--- src/rtl/cv32e41s_pkg.sv ---
// ---------------------------------------------------------------------------
// cv32e41s_pkg
// Types and constants shared by the instruction-side OBI gasket.
//   obi_inst_req_t  : address-phase payload {addr, prot} driven onto OBI
//   obi_inst_resp_t : response payload {rdata, err} forwarded upstream
//   gasket_state_e  : TRANSPARENT / REGISTERED address-phase state
//   INSTR_PROT_FETCH: prot[0] value that marks an instruction fetch
// ---------------------------------------------------------------------------
package cv32e41s_pkg;

  localparam logic INSTR_PROT_FETCH = 1'b0;

  typedef struct packed {
    logic [31:0] addr;
    logic [2:0]  prot;
  } obi_inst_req_t;

  typedef struct packed {
    logic [31:0] rdata;
    logic        err;
  } obi_inst_resp_t;

  typedef enum logic {
    TRANSPARENT = 1'b0,
    REGISTERED  = 1'b1
  } gasket_state_e;

endpackage

--- src/rtl/cv32e41s_instr_obi_gasket.sv ---
// ---------------------------------------------------------------------------
// cv32e41s_instr_obi_gasket
// Bridges the prefetcher transaction interface onto the OBI instruction bus.
// A raised OBI request is held stable until granted, granted-but-unanswered
// transactions are counted and the prefetcher is throttled at the limit,
// responses are forwarded with zero latency, and a response arriving with
// nothing outstanding raises a sticky protocol error.
//
// Ports:
//   clk, rst                 clock / asynchronous active-high reset
//   trans_valid_i/ready_o    prefetcher request handshake
//   trans_addr_i, priv_i     request address (bits [1:0] dropped) and privilege
//   obi_req_o, obi_gnt_i     OBI address-phase handshake
//   obi_addr_o, obi_prot_o   OBI word address and {priv, fetch} protection
//   obi_rvalid_i, rdata_i,
//   obi_err_i                OBI response phase
//   resp_valid_o, rdata_o,
//   resp_err_o               response forwarded to the alignment buffer
//   outstnd_cnt_o            granted-but-unanswered transaction count
//   busy_o                   something outstanding or a request held
//   protocol_err_o           sticky unsolicited-response flag
// ---------------------------------------------------------------------------
module cv32e41s_instr_obi_gasket
  import cv32e41s_pkg::*;
#(
  parameter int MAX_OUTSTANDING = 2,
  parameter int CNT_WIDTH       = $clog2(MAX_OUTSTANDING + 1)
) (
  input  logic                 clk,
  input  logic                 rst,
  input  logic                 trans_valid_i,
  output logic                 trans_ready_o,
  input  logic [31:0]          trans_addr_i,
  input  logic [1:0]           trans_priv_i,
  output logic                 obi_req_o,
  input  logic                 obi_gnt_i,
  output logic [31:0]          obi_addr_o,
  output logic [2:0]           obi_prot_o,
  input  logic                 obi_rvalid_i,
  input  logic [31:0]          obi_rdata_i,
  input  logic                 obi_err_i,
  output logic                 resp_valid_o,
  output logic [31:0]          resp_rdata_o,
  output logic                 resp_err_o,
  output logic [CNT_WIDTH-1:0] outstnd_cnt_o,
  output logic                 busy_o,
  output logic                 protocol_err_o
);

  localparam logic [CNT_WIDTH-1:0] LP_MAX = CNT_WIDTH'(MAX_OUTSTANDING);

  gasket_state_e        r_state;
  gasket_state_e        w_stateNext;
  obi_inst_req_t        r_heldReq;
  obi_inst_req_t        w_liveReq;
  obi_inst_req_t        w_busReq;
  obi_inst_resp_t       w_resp;
  logic [CNT_WIDTH-1:0] r_cnt;
  logic [CNT_WIDTH-1:0] w_cntNext;
  logic                 r_protocolErr;
  logic                 w_cntFull;
  logic                 w_cntNonZero;
  logic                 w_req;
  logic                 w_ready;
  logic                 w_capture;
  logic                 w_inc;
  logic                 w_dec;

  // Request as presented by the prefetcher this cycle. The low address bits
  // are masked rather than sliced off so the whole input bus stays referenced.
  always_comb begin
    w_liveReq      = '0;
    w_liveReq.addr = {trans_addr_i[31:2], trans_addr_i[1:0] & 2'b00};
    w_liveReq.prot = {trans_priv_i, INSTR_PROT_FETCH};
  end

  // The full flag depends only on the registered count, so a response never
  // reopens trans_ready_o in the same cycle it arrives.
  assign w_cntFull    = (r_cnt == LP_MAX);
  assign w_cntNonZero = (r_cnt != '0);

  // FSM next-state and address-phase outputs. TRANSPARENT passes the
  // prefetcher request straight through; if it is accepted but not granted we
  // latch it and replay the held copy in REGISTERED until the grant arrives.
  always_comb begin
    w_stateNext = r_state;
    w_req       = 1'b0;
    w_ready     = 1'b0;
    w_busReq    = r_heldReq;
    w_capture   = 1'b0;
    case (r_state)
      TRANSPARENT: begin
        w_req    = trans_valid_i & ~w_cntFull;
        w_ready  = ~w_cntFull;
        w_busReq = w_liveReq;
        if (trans_valid_i && w_ready && !obi_gnt_i) begin
          w_capture   = 1'b1;
          w_stateNext = REGISTERED;
        end
      end
      REGISTERED: begin
        w_req    = 1'b1;
        w_ready  = 1'b0;
        w_busReq = r_heldReq;
        if (obi_gnt_i) begin
          w_stateNext = TRANSPARENT;
        end
      end
      default: begin
        w_stateNext = TRANSPARENT;
      end
    endcase
  end

  // Outstanding counter next value. A grant and a response in the same cycle
  // cancel out; the saturation guard keeps the count from ever passing the
  // limit even though the request gating already prevents that.
  always_comb begin
    w_inc     = w_req & obi_gnt_i;
    w_dec     = obi_rvalid_i & w_cntNonZero;
    w_cntNext = r_cnt;
    if (w_inc && !w_dec && !w_cntFull) begin
      w_cntNext = r_cnt + CNT_WIDTH'(1);
    end else if (w_dec && !w_inc) begin
      w_cntNext = r_cnt - CNT_WIDTH'(1);
    end
  end

  // State, held request, counter and sticky error registers.
  always_ff @(posedge clk or posedge rst) begin
    if (rst) begin
      r_state       <= TRANSPARENT;
      r_heldReq     <= '0;
      r_cnt         <= '0;
      r_protocolErr <= 1'b0;
    end else begin
      r_state <= w_stateNext;
      r_cnt   <= w_cntNext;
      if (w_capture) begin
        r_heldReq <= w_liveReq;
      end
      if (obi_rvalid_i && !w_cntNonZero) begin
        r_protocolErr <= 1'b1;
      end
    end
  end

  // Responses pass through combinationally; only the valid is qualified.
  always_comb begin
    w_resp.rdata = obi_rdata_i;
    w_resp.err   = obi_err_i;
  end

  assign obi_req_o      = w_req;
  assign obi_addr_o     = w_busReq.addr;
  assign obi_prot_o     = w_busReq.prot;
  assign trans_ready_o  = w_ready;
  assign resp_valid_o   = obi_rvalid_i & w_cntNonZero;
  assign resp_rdata_o   = w_resp.rdata;
  assign resp_err_o     = w_resp.err;
  assign outstnd_cnt_o  = r_cnt;
  assign busy_o         = w_cntNonZero | (r_state == REGISTERED);
  assign protocol_err_o = r_protocolErr;

endmodule
--- config.mk ---
export PLATFORM = asap7
export DESIGN_NAME = cv32e41s_instr_obi_gasket
export DESIGN_NICKNAME = d
export VERILOG_FILES = /design/src/rtl/cv32e41s_pkg.sv /design/src/rtl/cv32e41s_instr_obi_gasket.sv
export SDC_FILE = /design/constraint.sdc
export NUM_CORES = 1
export LEC_CHECK = 0
export BUFFER_PORTS_ARGS = -buffer_cell BUFx2_ASAP7_75t_R
export CORE_AREA = 3 3 13.8 9.7
export CORNER = BC
export CTS_CLUSTER_SIZE = 20
export DETAILED_ROUTE_END_ITERATION = 16
export DIE_AREA = 0 0 16.8 12.7
export GPL_TIMING_DRIVEN = 0
export PLACE_DENSITY = 0.92
export SLEW_MARGIN = 10
export SYNTH_ARGS = -nofsm -noshare
export SYNTH_HDL_FRONTEND = slang
export SYNTH_SLANG_ARGS = --single-unit
--- constraint.sdc ---
# times in ps, capacitances in fF
create_clock -name clk -period 330 [get_ports clk]
set_clock_uncertainty 15 [all_clocks]
set_input_delay 33 -clock clk [delete_from_list [all_inputs] [get_ports clk]]
set_output_delay 33 -clock clk [all_outputs]
set_load 2 [all_outputs]
==> flow_metrics.py <==
metrics = {
    "status": {
        "outcome": "finished, final reports clean",
    },
    "run": {
        "maxCapViolCount": 0,
    },
    "routing": {
        "postRouteWirelength_um": 1226,
        "drt_pre_antenna_iters": 2,
        "m4_length_um": 206,
        "wl_per_cell_um": 2.404,
        "ant_nets": 0,
        "wl_m3_um": 505,
        "wl_m2_um": 346,
        "drtIter0Drc": 43,
        "drc": 0,
        "vias": 3148,
        "vias_per_cell": 6.173,
    },
    "clocking": {
        "clockBufferDepth": 2,
        "clk_pin_slew_worst_paths_ps": 17,
        "root_buffer": "BUFx4",
        "cts_setup_buffers": 0,
        "cts_tree": "built",
        "cts_sinks": 36,
        "cts_buffers": 5,
        "clock_latency_ps": 41,
        "cts_hold_buf": 34,
        "ctsResizeCount": 0,
        "htree_levels": 2,
    },
    "place": {
        "dpl_cell_area_um2": 44.59,
        "place_ws_ps": 114.7,
        "dp_hpwl_um": 1004,
        "place_congestion": 0.5154,
        "dp.cells": 468,
        "io_buffers": 108,
    },
    "sta": {
        "clock.fmax_mhz": 3801,
        "layout_setup_ws_ps": 66.92,
        "tightest_slew_ps": 232.9,
        "setup_tns_ps": 0,
        "rsz0062_at_grt": "false",
        "period_share_pct": 79.72,
        "finalCriticalPeriod_ps": 263.1,
        "hold_viol_final": 0,
        "whs_ps": 1.511,
        "finalSetupViolCount": 0,
        "final_max_slew_viol_count": 0,
        "relSlewSlack_pct": 27.22,
    },
    "layout": {
        "stdcell_count": 510,
        "diodes": 0,
        "nets": 535,
        "seq_area_um2": 13.65,
        "final_core_utilization_pct": 72.25,
        "multiInputGateArea_um2": 14.10,
        "fillers": 350,
        "mostFrequentLayoutCell": "BUFx2",
        "layout-area-overhead-vs-synth_pct": 42.85,
        "final_cell_area_um2": 48.22,
        "drive_gt1_share_pct": 59.70,
        "mostFrequentLayoutCells": "184 x BUFx2, 67 x OA21x2, 38 x INVx1",
    },
    "floorplan": {
        "dieArea_um2": 213.4,
        "num_rows": 23,
        "core_area_um2": 66.73,
        "die_w_um": 16.80,
        "io_pins": 147,
        "initial_core_util_pct": 50.58,
        "fp.dieH_um": 12.70,
    },
    "synth": {
        "ys_types": 20,
        "ys_seq_area_share_pct": 40.43,
        "syn_area_um2": 33.75,
        "yosysTopAreaCellShare_pct": 40.43,
        "yosysTopAreaCell": "DFFASRHQNx1",
        "synth_area_per_cell_um2": 0.1219,
        "ys_warn_count": 1,
        "synth_area_leaders": "DFFASRHQNx1 40%, OA21x2 20%, BUFx2 9.1%, AO21x1 9.1%, NAND2x1 9.1%",
        "synth-seq-cells": 36,
        "synthCells": 277,
    },
    "power": {
        "p_per_area_nw_per_um2": 18140,
        "peakVddDrop_mv": 10.14,
        "cellLeakagePower_nw": 25.25,
        "power.total_mw": 0.8745,
    },
    "worst_setup_path": {
        "path_max_fanout": 10,
        "worstSetupPathType": "reg -> out",
        "startpoint_type": "flop",
        "critical_path_required_ps": 282,
        "endpoint_kind": "output port",
        "crit_arrival_ps": 215,
    },
    "global_route": {
        "grt_overflow": 0,
        "grt_pass1_wl_um": 1764,
        "grt_start_max_net_pins": 37,
        "grt_use_total_pct": 6.643,
        "first_global_vias": 3054,
    },
    "worst_hold_path": {
        "hold_path_class": "in -> reg",
    },
}
[final timing paths]
path	depth (start not counted)	to	start	slack, ps
max	6	obi_addr_o[21]	r_state	67
min	3	r_heldReq[14]	trans_addr_i[11]	2
max reg2reg	5	r_heldReq[20]	outstnd_cnt_o[0]	145
min reg2reg	2	protocol_err_o	protocol_err_o	31
max in group asynchronous	2	r_heldReq[6]	rst	231
min in group asynchronous	2	r_state	rst	35
[critical path, cell delays in order, from the launching register on]
cell         delay [ps]
DFFASRHQNx1          54
INVx1                18
BUFx3                24
BUFx3                26
NAND2x1              14
OA21x2               17
BUFx2                16
[layout make-up]
class / count / area share [%]
Tie cell: 39 / 3.538
Multi-Input combinational cell: 148 / 29.24
Buffer: 52 / 8.618
Tap cell: 46 / 2.782
Sequential cell: 36 / 28.30
Timing Repair Buffer: 142 / 21.47
Clock buffer: 8 / 2.389
Inverter: 39 / 3.659
[power breakdown]
part / leakage, nW / internal [mW] / switching (mW) / total (mW)
Combinational: 19.8 / 0.233 / 0.192 / 0.426
Sequential: 4.42 / 0.251 / 0.0512 / 0.302
Clock: 0.989 / 0.0905 / 0.0567 / 0.147
[synthesized netlist by cell type]
master,n
AND2x2,4
AO21x1,35
AO32x1,1
BUFx2,42
BUFx3,5
BUFx4,1
BUFx4f,1
BUFx6f,3
DFFASRHQNx1,36
INVx1,38
INVx5,1
NAND2x1,35
NAND2x2,1
NOR2x1,1
OA211x2,2
OA21x2,67
OAI21x1,1
OR3x1,1
TIEHIx1,1
TIELOx1,1
[state kept, by name (all words and copies together) (netlist names)]
register	flops
protocol_err_o	1
r_state	1
outstnd_cnt_o	2
r_heldReq	32
[routing by layer]
layer  part of all wire, %  vias up  GRT usage, %
M5                      14        0         5.133
M7                       0        -             0
M6                       0        0             0
M3                      41      276         11.62
M4                      17      115         5.139
M2                      28     1576         11.26
M1                       -     1181             -
[cell families (layout without fill, tap and decap cells)]
family          Yosys count  count (layout)  share of synthesized area, %
compound gates          106             106                         30.71
buf+inv                  91             241                         17.54
simple gates             42              42                         11.06
flops                    36              36                         40.43
other cells               2              39                        0.2592
No activity file was read; power rests on OpenSTA's default activity.
